### src/rtl/binary_to_bcd_seq_pkg.sv
// Shared constants and FSM encoding for the display-side BCD converter.
package display_pkg;

    localparam int          DIGITS_DEFAULT = 8;
    localparam logic [31:0] BCD_MAX        = 32'd99_999_999;
    localparam logic [31:0] BCD_SAT        = 32'h9999_9999;

    typedef enum logic [1:0] {
        IDLE,
        SHIFT,
        DONE
    } state_e;

    // Largest value representable in 'digits' decimal digits; used for non-default widths.
    function automatic logic [63:0] pow10_minus1(input int digits);
        logic [63:0] p;
        p = 64'd1;
        for (int i = 0; i < digits; i++) begin
            p = p * 64'd10;
        end
        return p - 64'd1;
    endfunction

endpackage

### src/rtl/binary_to_bcd_seq_if.sv
// Start/busy/done conversion handshake between the CPU-side mux and the converter.
import display_pkg::*;

interface binary_to_bcd_seq_if #(
    parameter int WIDTH_IN = 32,
    parameter int DIGITS   = DIGITS_DEFAULT
);
    logic                  start;
    logic [WIDTH_IN-1:0]   binary;
    logic                  busy;
    logic                  done;
    logic [4*DIGITS-1:0]   bcd;
    logic                  overflow;

    modport master (output start, binary, input busy, done, bcd, overflow);
    modport slave  (input start, binary, output busy, done, bcd, overflow);
endinterface

### src/rtl/binary_to_bcd_seq_digit_adjust.sv
// Double-dabble correction cell: a BCD nibble of 5 or more gets +3 before the shift.
module bcd_digit_adjust (
    input  logic [3:0] digit_i,
    output logic [3:0] digit_o
);
    // Wraps within 4 bits; carries between digits come only from the following shift.
    assign digit_o = (digit_i >= 4'd5) ? digit_i + 4'd3 : digit_i;
endmodule

### src/rtl/binary_to_bcd_seq.sv
// Sequential double-dabble binary-to-BCD converter, one bit per cycle, saturating on overflow.
module binary_to_bcd_seq
    import display_pkg::*;
#(
    parameter int WIDTH_IN = 32,
    parameter int DIGITS   = DIGITS_DEFAULT
) (
    input  logic              clk,
    input  logic              reset,
    binary_to_bcd_seq_if.slave conv
);
    localparam int             CNT_W = $clog2(WIDTH_IN + 1);
    localparam logic [CNT_W-1:0] LAST = CNT_W'(WIDTH_IN - 1);

    logic [63:0]          max_val;
    logic [4*DIGITS-1:0]  sat_val;

    if (DIGITS == DIGITS_DEFAULT) begin : g_default_consts
        assign max_val = 64'(BCD_MAX);
        assign sat_val = BCD_SAT;
    end else begin : g_general_consts
        assign max_val = pow10_minus1(DIGITS);
        assign sat_val = {DIGITS{4'h9}};
    end

    state_e               state_q, state_d;
    logic [WIDTH_IN-1:0]  shreg_q, shreg_d;
    logic [4*DIGITS-1:0]  scratch_q, scratch_d;
    logic [CNT_W-1:0]     cnt_q, cnt_d;
    logic                 ovf_pend_q, ovf_pend_d;
    logic [4*DIGITS-1:0]  bcd_q, bcd_d;
    logic                 overflow_q, overflow_d;

    logic [4*DIGITS-1:0]  adj;
    logic [4*DIGITS-1:0]  scratch_shift;
    logic [WIDTH_IN-1:0]  shreg_shift;

    for (genvar g = 0; g < DIGITS; g++) begin : g_adjust
        bcd_digit_adjust u_adjust (
            .digit_i (scratch_q[4*g +: 4]),
            .digit_o (adj[4*g +: 4])
        );
    end

    assign scratch_shift = {adj[4*DIGITS-2:0], shreg_q[WIDTH_IN-1]};
    assign shreg_shift   = {shreg_q[WIDTH_IN-2:0], 1'b0};

    always_comb begin
        // NOTE: every signal gets a default first so no path leaves it unassigned (no latches).
        state_d    = state_q;
        shreg_d    = shreg_q;
        scratch_d  = scratch_q;
        cnt_d      = cnt_q;
        ovf_pend_d = ovf_pend_q;
        bcd_d      = bcd_q;
        overflow_d = overflow_q;

        case (state_q)
            IDLE: begin
                if (conv.start) begin
                    shreg_d    = conv.binary;
                    scratch_d  = '0;
                    cnt_d      = '0;
                    ovf_pend_d = 64'(conv.binary) > max_val;
                    state_d    = SHIFT;
                end
            end
            SHIFT: begin
                scratch_d = scratch_shift;
                shreg_d   = shreg_shift;
                cnt_d     = cnt_q + CNT_W'(1);
                // Result is registered on the final shift so it is already valid in the done cycle.
                if (cnt_q == LAST) begin
                    state_d    = DONE;
                    bcd_d      = ovf_pend_q ? sat_val : scratch_shift;
                    overflow_d = ovf_pend_q;
                end
            end
            DONE:    state_d = IDLE;
            default: state_d = IDLE;
        endcase
    end

    always_ff @(posedge clk) begin
        // NOTE: sequential state uses non-blocking assignments so all registers update together.
        if (reset) begin
            state_q    <= IDLE;
            shreg_q    <= '0;
            scratch_q  <= '0;
            cnt_q      <= '0;
            ovf_pend_q <= 1'b0;
            bcd_q      <= '0;
            overflow_q <= 1'b0;
        end else begin
            state_q    <= state_d;
            shreg_q    <= shreg_d;
            scratch_q  <= scratch_d;
            cnt_q      <= cnt_d;
            ovf_pend_q <= ovf_pend_d;
            bcd_q      <= bcd_d;
            overflow_q <= overflow_d;
        end
    end

    assign conv.busy     = (state_q != IDLE);
    assign conv.done     = (state_q == DONE);
    assign conv.bcd      = bcd_q;
    assign conv.overflow = overflow_q;

endmodule

### src/flat_wrapper.sv
// flat-port wrapper written by rule: the top's interface ports become plain ports
module binary_to_bcd_seq_flat import display_pkg::*;
#(
    parameter int WIDTH_IN = 32,
    parameter int DIGITS   = DIGITS_DEFAULT
)
  (clk, reset, conv_start, conv_binary, conv_busy, conv_done, conv_bcd, conv_overflow);
  binary_to_bcd_seq_if #(.WIDTH_IN(WIDTH_IN), .DIGITS(DIGITS)) conv_i ();
  input  logic clk;
  input  logic reset;
  input wire logic [$bits(conv_i.start)-1:0] conv_start;
  input wire logic [$bits(conv_i.binary)-1:0] conv_binary;
  output wire logic [$bits(conv_i.busy)-1:0] conv_busy;
  output wire logic [$bits(conv_i.done)-1:0] conv_done;
  output wire logic [$bits(conv_i.bcd)-1:0] conv_bcd;
  output wire logic [$bits(conv_i.overflow)-1:0] conv_overflow;
  assign conv_i.start = conv_start;
  assign conv_i.binary = conv_binary;
  assign conv_busy = conv_i.busy;
  assign conv_done = conv_i.done;
  assign conv_bcd = conv_i.bcd;
  assign conv_overflow = conv_i.overflow;
  binary_to_bcd_seq #(.WIDTH_IN(WIDTH_IN), .DIGITS(DIGITS)) u_core (.clk(clk), .reset(reset), .conv(conv_i));
endmodule
### config.mk
export PLATFORM = asap7
export DESIGN_NAME = binary_to_bcd_seq_flat
export DESIGN_NICKNAME = d
export VERILOG_FILES = /design/src/rtl/binary_to_bcd_seq_pkg.sv /design/src/rtl/binary_to_bcd_seq_if.sv /design/src/rtl/binary_to_bcd_seq_digit_adjust.sv /design/src/rtl/binary_to_bcd_seq.sv /design/src/flat_wrapper.sv
export SDC_FILE = /design/constraint.sdc
export NUM_CORES = 1
export LEC_CHECK = 0
export BUFFER_PORTS_ARGS = -buffer_cell BUFx2_ASAP7_75t_R
export CAP_MARGIN = 20
export CORE_ASPECT_RATIO = 0.5
export CORE_MARGIN = 1.2
export CORE_UTILIZATION = 61
export CORNER = BC
export DETAILED_ROUTE_END_ITERATION = 12
export PLACE_DENSITY = 0.87
export SYNTH_ARGS = -nofsm -noshare
export SYNTH_HDL_FRONTEND = slang
export SYNTH_HIERARCHICAL = 1
export SYNTH_MINIMUM_KEEP_SIZE = 0
export SYNTH_SLANG_ARGS = --single-unit
export TNS_END_PERCENT = 10
### constraint.sdc
# times in ps, capacitances in fF
create_clock -name clk -period 385 [get_ports clk]
set_clock_uncertainty 10 [all_clocks]
set_input_delay 19.25 -clock clk [delete_from_list [all_inputs] [get_ports clk]]
set_output_delay 19.25 -clock clk [all_outputs]
set_load 10 [all_outputs]
## After elaboration in Yosys (flattened, before gate mapping)

Index checks and enable logic that the tools add are counted.

- Flip-flop bits (word level): 106
- Output and inout port bits: 35
- Word-level logic and storage cells: 55

- Add/sub/neg operators: 9
- $lt $le $gt $ge: 9
- Equality and inequality tests: 5
- Muxes and demuxes: 18
- Reductions and logical operators: 7

Operators with widths:

| operator | number |
|---|---|
| $pmux W32 S2 | 2 |
| $mux W32 | 3 |
| $ge A4 B3 Y1 const B | 8 |
| $gt A32 B27 Y1 const B | 1 |
| $add A4 B2 Y4 const B | 7 |
| $mux W4 | 7 |
| $pmux W6 S2 | 1 |
| $reduce_and A2 Y1 | 4 |
| $add A6 B1 Y6 const B | 1 |
| $eq A6 B5 Y1 const B | 1 |
| $mux W6 | 1 |
| $mux W2 | 2 |
| $pmux W2 S2 | 1 |
| $reduce_bool A2 Y1 | 2 |
| $add A3 B2 Y3 const B | 1 |
| $mux W3 | 1 |
| $eq A2 B1 Y1 const B | 1 |
| $eq A2 B2 Y1 const B | 1 |
| $logic_not A2 Y1 | 1 |
| $ne A2 B1 Y1 const B | 1 |
| $ne A2 B2 Y1 const B | 1 |

## Depth between registers and ports, before layout

Gate-level depths: netlist of the first run.

- Depth after elaboration: 3
- Mapped depth: 6
- Mapped depth without buffers: 6

## Hierarchy

Netlist of the first run, hierarchy kept.

Modules (own cells, without submodules):

| module | times used | cells an instance | area an instance (µm²) |
|---|---|---|---|
| binary_to_bcd_seq | 1 | 579 | 70.596 |
| bcd_digit_adjust | 8 | 13 | 1.283 |

## Least setup slack after synthesis of the first run

No wires, ideal clock.

- Path type: register to register
- Start: reg u_core.cnt_q[0]
- End: reg u_core.bcd_q[13], in the netlist u_core/conv.bcd[13]
- Setup time: 6.9 ps
- Arrival time: 177.9 ps
- Data required time: 368.1 ps
- Path slack: 190.2 ps
- Stages on the path, launching flop included: 6
- Buffers on the path: 1
- Period minus slack after synthesis: 194.8 ps
- Cells stage by stage: DFFHQNx1 -> OR4x1 -> OR5x2 -> BUFx6f -> AND2x2 -> OA21x2

- Cells in the longest elaborated chain, start to end: 2

Ends and longest elaborated chain:

| element | line | RTL |
|---|---|---|
| start, declared | binary_to_bcd_seq.sv:29 | `logic [CNT_W-1:0] cnt_q, cnt_d;` |
| start signal, assigned | binary_to_bcd_seq.sv:98 | `cnt_q <= cnt_d;` |
| $eq A6 B5 Y1 | binary_to_bcd_seq.sv:73 | `if (cnt_q == LAST) begin` |
| $reduce_and A2 Y1 (no line) | - |  |
| end signal, assigned | binary_to_bcd_seq.sv:92 | `bcd_q <= '0;` |
| end signal, assigned | binary_to_bcd_seq.sv:100 | `bcd_q <= bcd_d;` |
| end, declared | binary_to_bcd_seq.sv:31 | `logic [4*DIGITS-1:0] bcd_q, bcd_d;` |

Every way passes these cells.
A chain may end at the register's enable or synchronous reset.

## Worst setup path after layout of the first run

- Start: reg u_core.state_q[0]
- End: reg u_core.scratch_q[3]

- Cells in the longest elaborated chain, start to end: 3

Ends and longest elaborated chain:

| element | line | RTL |
|---|---|---|
| start, declared | binary_to_bcd_seq.sv:26 | `state_e state_q, state_d;` |
| start signal, assigned | binary_to_bcd_seq.sv:95 | `state_q <= state_d;` |
| $eq A2 B1 Y1 / $logic_not A2 Y1 (equally long branches) | binary_to_bcd_seq.sv:58 | `case (state_q)` |
| $reduce_bool A2 Y1 (no line) / $ne A2 B2 Y1 (equally long branches) | - |  |
| $reduce_and A2 Y1 (no line) | - |  |
| end signal, assigned | binary_to_bcd_seq.sv:97 | `scratch_q <= scratch_d;` |
| end, declared | binary_to_bcd_seq.sv:28 | `logic [4*DIGITS-1:0] scratch_q, scratch_d;` |

Parallel ways exist; a longest one is shown, timed or not.

==> impl_results.md, run 1 <==
- Htree depth: 3
- Grt ovf: 0
- Reg2Reg Setup Slack: between 100 and 150 ps
- Worst path slowest cell: DFFHQNx1
- Height of the die: 10.5 um
- YS warnings: a little over 40
- Post_cts resized: 0
- Max_cap viols: 0
- CP startpoint: u_core/state_q[0]$_SDFFE_PP0P_
- Core area: roughly 130 um^2
- Largest stage delay, worst path: about 65 ps
- Worst vdd ir: between 3 and 4 mV
- Worst EP arrival: between 300 and 400 ps
- Crit path kind: reg2reg
- Area Growth Syn to Fin: 10.8%
- Hold slack: 2.13 ps
- Number of fill cells: 649
- Achievable Freq: 3680 MHz
- CTS buffer count: 9
- Final Hold Viols: 0
- Top Ports: 70
- Critical Path Sink: u_core/scratch_q[3]$_SDFFE_PP0P_
- Clock Latency Late Sink: about 51 ps
- Total Routing Usage GR: a little under a tenth
- RSZ-0062 raised after global routing: false
- Worst R2R End: u_core/scratch_q[3]$_SDFFE_PP0P_
- Max-slew violations: 0
- CP Launch Type: flip-flop
- Clk sinks: 106
- PwrDens: about 8700 nW/um^2
- Vias in the first global route: 5626
- First-pass GRT wire length: about 2500 um
- Post-Syn Instances: 681
- Hold crit path type: in2reg
- Post-Syn Nets: between 700 and 800
- Worst Tran Pin Value: between 150 and 200 ps
- Pin count of the biggest net entering global routing: 66
- Netlist area before placement: 80.6 um^2
- WL/cell: 1.81 um
- # rows: 29
- Die area: approximately 200 um^2
- Status: finished, final reports clean
- Ratio of cells with drive above 1 in the final layout: a little over two fifths
- Diodes inserted: 0
- R2r worst-path depth: 5
- Final TNS setup: 0 ps
- DRC: 0
- P_leak: 61.6 nW
- Worst r2r src: u_core/state_q[0]$_SDFFE_PP0P_
- Vias: a little over 6000
- Clock-pin slew on the worst setup and hold paths: 24 ps
- Root Driver: BUFx4
- Max clock buf depth: 2
- Nets: around 800
- Period minus WS final: 272 ps
- Die width: 18.7 um
- Drt pass-1 iters: 6
- Avg Cell Area, Syn: ~0.12 um^2
- Post-route ant nets: 0
- Starting Density: 63.6%
- Worst path cell trace: INVx1, OAI21x1, BUFx3, AO32x1, AND2x2
- Iteration-0 DRC Markers: 262
- Worst Path Required: just over 400 ps
- GP Congestion: 0.563
- Crit Path Max Fanout: 61
- CTS tree: built
- Avg Vias per Cell: approximately 7.4
- Tcrit/Tclk final: 70.7%
- IO Port Bufs: 69
- Worst Setup End Kind: flip-flop
- Hpwl dp: 959 um
- Slew HR: roughly 47%
- Post-Route WL: around 1500 um
- Final setup violation count: 0
## where the power goes
part | switching, mW | internal (mW)
clock | 0.140 | 0.103
combinational | 0.0463 | 0.0472
sequential | 0.0118 | 0.427
## worst max-delay path: cells and delay by family (launching register included)
family          cells  cell delay (ps)
compound gates      2               57
buf+inv             2              105
flops               1               65
simple gates        1               15
## metrics by stage
step	utilization, %	cells	power, mW	setup WS (ps)	instance area [um^2]
global route	70.4	824	0.790	107	89.3
floorplan	-	681	0.525	190	80.6
finish	70.4	824	0.775	113	89.3
global placement	66.8	771	0.538	122	84.8
detailed placement	66.8	771	0.539	118	84.8
CTS	70.4	824	0.773	119	89.3
## how the worst min path moves through the flow
stage / startpoint / endpoint / slack (ps) / cells after the start
finish: conv_binary[7] / u_core/shreg_q[7]$_SDFFE_PP0P_ / 2 / 4
global route: conv_binary[7] / u_core/shreg_q[7]$_SDFFE_PP0P_ / 0.8 / 4
CTS: conv_binary[7] / u_core/shreg_q[7]$_SDFFE_PP0P_ / 1 / 4
detailed placement: reset / u_core/cnt_q[1]$_SDFFE_PP0P_ / 23 / 2
global placement: reset / u_core/cnt_q[3]$_SDFFE_PP0P_ / 23 / 2
floorplan: reset / u_core/cnt_q[1]$_SDFFE_PP0P_ / 4 / 1
## per-layer routing
metal / routed length, um / GRT usage (%)
M2: 571 / 21.3
M3: 735 / 19.1
M4: 153 / 3.08
M5: 32 / 1.88
M6: 0 / 0
M7: 0 / 0
## state kept, by name, summed over array words and instances, names as in the netlist
name and flops:
u_core/ovf_pend_q 1, u_core/cnt_q 6, u_core/conv.bcd 32, u_core/scratch_q 32, u_core/conv.overflow 1, u_core/shreg_q 32
u_core/state_q 2
## layout make-up
| class | count | area [um^2] | share of cell area (%) |
|---|---|---|---|
| flip-flops and latches | 106 | 30.9 | 34.6 |
| repair buffers | 117 | 8.73 | 9.78 |
| clock buffers | 12 | 1.50 | 1.68 |
| well taps | 58 | 1.69 | 1.89 |
| inverters | 122 | 5.47 | 6.12 |
| clock inverters | 3 | 0.262 | 0.294 |
| multi-input cells | 406 | 40.7 | 45.6 |
## cell usage in the layout, fill, tap and decap left out, types with 10 or more instances in the layout
cell,n
OA211x2,50
DFFHQNx1,106
INVx1,113
OA21x2,60
AO21x1,42
NAND2x1,37
BUFx2,109
AOI21x1,10
AND2x2,54
AO32x1,33
AND3x1,48
NOR2x1,25
OAI21x1,11
## what timing repair did
item,4_1_cts,5_1_grt
setup buffers,0,0
hold endpoints to repair,37,0
hold buffers,38,0
(Power assumes the default switching activity.)
==> inputs of run 2 (changes only) <==
--- a/config.mk
+++ b/config.mk
@@ -9,10 +9,10 @@
 export CAP_MARGIN = 20
 export CORE_ASPECT_RATIO = 0.5
 export CORE_MARGIN = 1.2
-export CORE_UTILIZATION = 61
+export CORE_UTILIZATION = 53
 export CORNER = BC
 export DETAILED_ROUTE_END_ITERATION = 12
-export PLACE_DENSITY = 0.87
+export PLACE_DENSITY = 0.81
 export SYNTH_ARGS = -nofsm -noshare
 export SYNTH_HDL_FRONTEND = slang
 export SYNTH_HIERARCHICAL = 1
==> constraint.sdc (replaced) <==
# times in ps, capacitances in fF
create_clock -name clk -period 240 [get_ports clk]
set_clock_uncertainty 10 [all_clocks]
set_input_delay 12 -clock clk [delete_from_list [all_inputs] [get_ports clk]]
set_output_delay 12 -clock clk [all_outputs]
set_load 10 [all_outputs]
==> run 2 against run 1 <==
Effect of this change:
- routed wire length increased by 5.3%
- combinational power increased by 82%
- sequential power increased by 60%
- global-route usage decreased by 0.67 points
- design area increased by 5.0%
- setup slack got worse by 91 ps
- register-to-register slack got worse by 85 ps
- via count increased by 3.3%
- die area increased by 12%
- final cell count increased by 5.7%
- critical endpoint is now conv_done
- clock-buffer cell count increased by 2
- first-iteration DRC count decreased by 28%
- largest power group unchanged
- critical path type is now reg2out
==> impl_results.md, run 2 (synthesis gave the netlist of run 1 again) <==
- Hold crit path type: in2reg
- Ratio of cells with drive above 1 in the final layout: 45.5% (+3.2 points)
- Nets: 839 (+5.3%)
- Hold_sp: conv_binary[31]
- Max_cap viols: 0 (unchanged)
- Commonest cells after routing, fill and taps aside: 141 x BUFx2, 113 x INVx1, 105 x DFFHQNx1
- Hpwl dp: 1010 um (+4.9%)
- Max-slew violations: 0 (unchanged)
- Reg2Reg Setup Slack: 28 ps (-85 ps)
- Core area: 146 um^2 (+15%)
- Die area: 221 um^2 (+12%)
- Crit path kind: reg2out
- Max clock buf depth: 2 (unchanged)
- M2 WL: 632 um (+11%)
- IO Port Bufs: 69 (unchanged)
- GP Congestion: 0.546 (-3.0%)
- Most common cell after layout, fill and taps aside: BUFx2
- Iteration-0 DRC Markers: 188 (-28%)
- Die width: 19.8 um (+6.3%)
- Area Growth Syn to Fin: 16.3%
- Vias in the first global route: 5712 (+1.5%)
- Slew HR: 76.7% (+30 points)
- Final setup violation count: 0 (unchanged)
- First-pass GRT wire length: 2570 um (+3.4%)
- Achievable Freq: between 4000 and 5000 MHz
- Vias: 6266 (+3.3%)
- Worst Setup End Kind: output pin
- R2r worst-path depth: 4 (-1)
- Crit Path Max Fanout: 16 (-74%)
- Final Hold Viols: 0 (unchanged)
- Htree depth: 3 (unchanged)
- Grt ovf: 0 (unchanged)
- Status: finished, final reports clean
- Clk sinks: 106 (unchanged)
- Height of the die: 11.1 um (+5.6%)
- Final TNS setup: 0 ps (unchanged)
- Worst R2R End: u_core/conv.bcd[14]$_SDFFE_PP0P_
- Post-Route WL: 1570 um (+5.3%)
- Top Ports: 70 (unchanged)
- Clock Latency Late Sink: 50 ps (about the same)
- Post_cts resized: 0 (unchanged)
- # rows: 31 (+6.9%)
- CTS tree: built
- Hold Path Sink: u_core/ovf_pend_q$_SDFFE_PP0P_
- Worst EP arrival: 196 ps (-107 ps)
- Period minus WS final: ~220 ps
- M4 routed wirelength: 151 um (-1.3%)
- Min-Delay Path Depth: 4 (unchanged)
- Post-Route Utilization: 64.4% (-6.0 points)
- Pin count of the biggest net entering global routing: 46 (-30%)
- M3 Wirelength: 761 um (+3.5%)
- Diodes inserted: 0 (unchanged)
- PwrDens: 14700 nW/um^2 (+69%)
- Worst vdd ir: 5.04 mV (+31%)
- DRC: 0 (unchanged)
- Clock-pin slew on the worst setup and hold paths: 23 ps (about the same)
- Total Routing Usage GR: 8.69% (-0.67 points)
- P_leak: 64.9 nW (+5.4%)
- CTS buffer count: 9 (unchanged)
- Pre-CTS WS: 29.6 ps (-88.2 ps)
- CP Launch Type: flip-flop
- Avg Vias per Cell: 7.19 (-2.2%)
- Worst r2r src: u_core/state_q[1]$_SDFFE_PP0P_
- Worst Tran Pin Value: 74.5 ps (-94.8 ps)
- WL/cell: 1.80 um (-0.39%)
- Postcts setup bufs: 0 (unchanged)
- Starting Density: 55.4% (-8.2 points)
- RSZ-0062 raised after global routing: false
- Root Driver: BUFx4
- Tcrit/Tclk final: roughly nine tenths
- Final worst-path setup slack: 22.3 ps (-90.6 ps)
- Drt pass-1 iters: 4 (-2)
- Tot Pwr: 1.38 mW (+78%)
- Worst Path Required: 218 ps (-198 ps)
- Post-route ant nets: 0 (unchanged)
[run 2: changes by cell type in the layout (fill, tap and decap cells not counted)]
cell / previous run / this run
INVx3: 2 / 1
BUFx12: 0 / 2
BUFx24: 1 / 2
BUFx6f: 1 / 4
INVx6: 1 / 0
CKINVDCx5p33: 0 / 1
DFFHQNx1: 106 / 105
BUFx3: 9 / 14
DFFHQNx2: 0 / 1
BUFx4f: 0 / 1
BUFx2: 109 / 141
[run 2: what timing repair did]
item                                   4_1_cts  5_1_grt
setup endpoints to repair                    0        0
hold buffers                                72        0
endpoints found under the hold margin       38        0
[run 2: layer usage]
| metal | track usage, % | share of wire (%) |
|---|---|---|
| M2 | 20.3 | 40 |
| M3 | 17.6 | 48 |
| M4 | 2.87 | 9.6 |
| M5 | 1.35 | 1.6 |
| M6 | 0 | 0 |
| M7 | 0 | 0 |
[run 2: worst max-delay path, cell delays in order (launching register included)]
cell	delay, ps
DFFHQNx2	69
INVx1	28
AND2x2	24
BUFx2	25
[run 2: cell type report]
class / count / area (um^2)
multi-input cells: 406 / 40.7
clock buffers: 14 / 2.38
clock inverters: 2 / 0.394
flip-flops and latches: 106 / 30.9
repair buffers: 159 / 12.1
fillers: 700 / 51.7
well taps: 62 / 1.81
inverters: 122 / 5.47
[run 2: metrics by stage]
step	instances	hold WS [ps]	instance area [um^2]
floorplan	681	-3.27	80.6
global placement	783	15.2	85.8
detailed placement	783	15.4	85.8
CTS	871	2.32	93.8
global route	871	3.18	93.8
finish	871	5.10	93.8
[run 2: power by group]
part,total [mW],switching [mW],internal [mW]
sequential,0.699,0.0148,0.684
combinational,0.170,0.0835,0.0864
clock,0.509,0.235,0.273
[run 2: how the worst max path moves through the flow]
stage | slack (ps) | endpoint | from | cells after the start
after floorplan | 45 | u_core/conv.bcd[13]$_SDFFE_PP0P_ | u_core/cnt_q[0]$_SDFFE_PP0P_ | 5
after global placement | 32 | u_core/conv.bcd[10]$_SDFFE_PP0P_ | u_core/state_q[1]$_SDFFE_PP0P_ | 4
after detailed placement | 30 | u_core/conv.bcd[21]$_SDFFE_PP0P_ | u_core/state_q[1]$_SDFFE_PP0P_ | 4
after CTS | 23 | conv_done | u_core/state_q[1]$_SDFFE_PP0P_ | 3
after global routing | 14 | conv_done | u_core/state_q[1]$_SDFFE_PP0P_ | 3
final | 22 | conv_done | u_core/state_q[1]$_SDFFE_PP0P_ | 3
==> inputs of run 3 (changes only) <==
--- a/config.mk
+++ b/config.mk
@@ -9,10 +9,12 @@
 export CAP_MARGIN = 20
 export CORE_ASPECT_RATIO = 0.5
 export CORE_MARGIN = 1.2
-export CORE_UTILIZATION = 53
+export CORE_UTILIZATION = 61
 export CORNER = BC
+export CTS_CLUSTER_SIZE = 10
 export DETAILED_ROUTE_END_ITERATION = 12
-export PLACE_DENSITY = 0.81
+export GPL_TIMING_DRIVEN = 0
+export PLACE_DENSITY = 0.87
 export SYNTH_ARGS = -nofsm -noshare
 export SYNTH_HDL_FRONTEND = slang
 export SYNTH_HIERARCHICAL = 1
==> constraint.sdc (replaced) <==
# times in ps, capacitances in fF
create_clock -name clk -period 260 [get_ports clk]
set_clock_uncertainty 10 [all_clocks]
set_input_delay 13 -clock clk [delete_from_list [all_inputs] [get_ports clk]]
set_output_delay 13 -clock clk [all_outputs]
set_load 10 [all_outputs]
==> run 3 against run 2 <==
Effect of this change:
- routed wire length rose by 8.2%
- clock power is 5.9% lower
- setup slack gained 9.4 ps
- via count is 2.8% higher
- sequential cell count is the same
- first-iteration DRC count grew 11%
- largest cell class unchanged
- largest power group unchanged
==> impl_results.md, run 3 (synthesis gave the netlist of run 1 again) <==
- Status: finished, final reports clean
- IO Port Bufs: 69 (unchanged)
- DRC: 0 (unchanged)
- Period minus WS final: ~230 ps
- Die area: 196 um^2 (-11%)
- Worst path cell trace: BUFx3, BUFx2, BUFx2, NAND2x1, BUFx2
- Largest stage delay, worst path: 38 ps (-31 ps)
- Final TNS setup: 0 ps (unchanged)
- Internal power: 975 uW (-6.6%)
- Worst EP arrival: 205 ps (+10 ps)
- Design Area, Final: 95.2 um^2 (+1.5%)
- DP Area: 87.3 um^2 (+1.8%)
- Switching pwr: 313 uW (-6.3%)
- GP Congestion: 0.564 (+3.3%)
- Clock Latency Late Sink: 51 ps (about the same)
- Nets: 867 (+3.3%)
- Root Driver: BUFx4
- P_leak: 66.0 nW (+1.6%)
- Comb power frac: 12.7% (+0.4 points)
- CTS buffer count: 9 (unchanged)
- Pin count of the biggest net entering global routing: 18 (-61%)
- Max-slew violations: 0 (unchanged)
- Post-route ant nets: 0 (unchanged)
- Die width: 18.7 um (-6.0%)
- Hpwl dp: 1150 um (+15%)
- RSZ-0062 raised after global routing: false
- R2r worst-path depth: 5 (+1)
- Clk sinks: 106 (unchanged)
- Hold crit path type: in2reg
- Largest delay share family, worst path: buffers and inverters
- CP most frequent cell: BUFx2
- Area Growth Syn to Fin: 18.1%
- Worst R2R End: u_core/conv.bcd[20]$_SDFFE_PP0P_
- Final Hold Viols: 0 (unchanged)
- Reg2Reg Setup Slack: 48 ps (+20 ps)
- Seq pwr share: 50.1% (-0.6 points)
- Crit Path Max Fanout: 10 (-6)
- Slew HR: 84.5% (+7.8 points)
- Ratio of cells with drive above 1 in the final layout: 47.1% (+1.6 points)
- Tcrit/Tclk final: about 90%
- Total Routing Usage GR: 10.5% (+1.8 points)
- Iteration-0 DRC Markers: 209 (+11%)
- Worst r2r src: u_core/cnt_q[0]$_SDFFE_PP0P_
- # rows: 29 (-6.5%)
- First-pass GRT wire length: 2720 um (+6.1%)
- Vias in the first global route: 5902 (+3.3%)
- Height of the die: 10.5 um (-5.3%)
- CTS tree: built
- Min-Delay Path Depth: 5 (+1)
- WL/cell: 1.90 um (+5.3%)
- WP buf/inv: 4 (+2)
- Starting Density: 63.6% (+8.2 points)
- Achievable Freq: 4380 MHz
- Hold_sp: conv_binary[27]
- Core area: 127 um^2 (-13%)
- Worst Setup End Kind: output pin
- Grt ovf: 0 (unchanged)
- Worst vdd ir: 5.14 mV (+1.9%)
- Avg Vias per Cell: 7.20 (about the same)
- Hold Path Sink: u_core/shreg_q[27]$_SDFFE_PP0P_
- Max clock buf depth: 2 (unchanged)
- Switch share: 24.3% (+0.060 points)
- Commonest cells after routing, fill and taps aside: 185 x BUFx2, 114 x INVx1, 106 x DFFHQNx1
- Worst Path Required: 237 ps (+19 ps)
- Clock-pin slew on the worst setup and hold paths: 23 ps (about the same)
- CP Launch Type: flip-flop
- Post-Route WL: 1700 um (+8.2%)
- Worst Tran Pin Value: 49.5 ps (-25.0 ps)
- Top Ports: 70 (unchanged)
- Vias: 6441 (+2.8%)
- Worst path slowest cell: DFFHQNx1
- Final setup violation count: 0 (unchanged)
- Crit path kind: reg2out
- Diodes inserted: 0 (unchanged)
- Clk network pwr share: 37.2% (+0.3 points)
- Htree depth: 3 (unchanged)
- Most common cell after layout, fill and taps aside: BUFx2
- Max_cap viols: 0 (unchanged)
- PwrDens: 13500 nW/um^2 (-7.9%)
- Drt pass-1 iters: 4 (unchanged)
==> run 3: cell type report <==
| type | instances | area (um^2) |
|---|---|---|
| repair buffers | 140 | 10.2 |
| well taps | 58 | 1.69 |
| fillers | 655 | 31.7 |
| flip-flops and latches | 106 | 30.9 |
| multi-input cells | 406 | 40.7 |
| clock buffers | 14 | 2.46 |
| clock inverters | 2 | 0.190 |
| plain buffers | 47 | 3.51 |
| inverters | 122 | 5.45 |
==> run 3: per-layer routing <==
metal	global-route usage, %	routed length, um	vias to the layer above
M1	-	-	2598
M2	24.0	636	3340
M3	21.7	841	447
M4	2.86	178	56
M5	2.24	42	0
M6	0	0	0
M7	0	0	-
==> run 3: power groups by stage <==
stage / combinational [mW] / clock (mW) / sequential, mW
3_3_place_gp: 0.137 / 0 / 0.669
5_1_grt: 0.170 / 0.493 / 0.646
2_1_floorplan: 0.109 / 0 / 0.668
3_5_place_dp: 0.138 / 0 / 0.669
6_report: 0.164 / 0.479 / 0.645
4_1_cts: 0.161 / 0.479 / 0.645
==> run 3: repair_timing <==
| action | in CTS | in global routing |
|---|---|---|
| hold buffers | 71 | 0 |
| setup buffers | 0 | 0 |
| hold endpoints to repair | 37 | 0 |
| resized for setup | 0 | 0 |
==> run 3: worst max-delay path by stage <==
| stage | from | depth (start not counted) | endpoint |
|---|---|---|---|
| 2_1_floorplan | u_core/cnt_q[0]$_SDFFE_PP0P_ | 5 | u_core/conv.bcd[13]$_SDFFE_PP0P_ |
| 3_3_place_gp | u_core/cnt_q[0]$_SDFFE_PP0P_ | 5 | u_core/conv.bcd[19]$_SDFFE_PP0P_ |
| 3_5_place_dp | u_core/cnt_q[0]$_SDFFE_PP0P_ | 5 | u_core/conv.bcd[19]$_SDFFE_PP0P_ |
| 4_1_cts | u_core/state_q[1]$_SDFFE_PP0P_ | 5 | conv_busy |
| 5_1_grt | u_core/state_q[1]$_SDFFE_PP0P_ | 5 | conv_busy |
| 6_report | u_core/state_q[1]$_SDFFE_PP0P_ | 5 | conv_busy |
==> run 3: per-stage QoR <==
stage	setup WS, ps	hold slack, ps	util (%)	instances	power (mW)
2_1_floorplan	65.2	-2.27	-	681	0.777
3_3_place_gp	50.8	14.9	68.9	808	0.806
3_5_place_dp	49.1	15.7	68.9	808	0.807
4_1_cts	33.0	0.411	75.0	895	1.28
5_1_grt	25.4	3.00	75.0	895	1.31
6_report	31.7	2.86	75.0	895	1.29
==> run 3: worst register-to-register path: stages (launching register included) <==
cell      delay, ps
DFFHQNx1         55
NOR3x1           18
AND5x2           33
NAND2x1          31
BUFx2            33
OA21x2           23
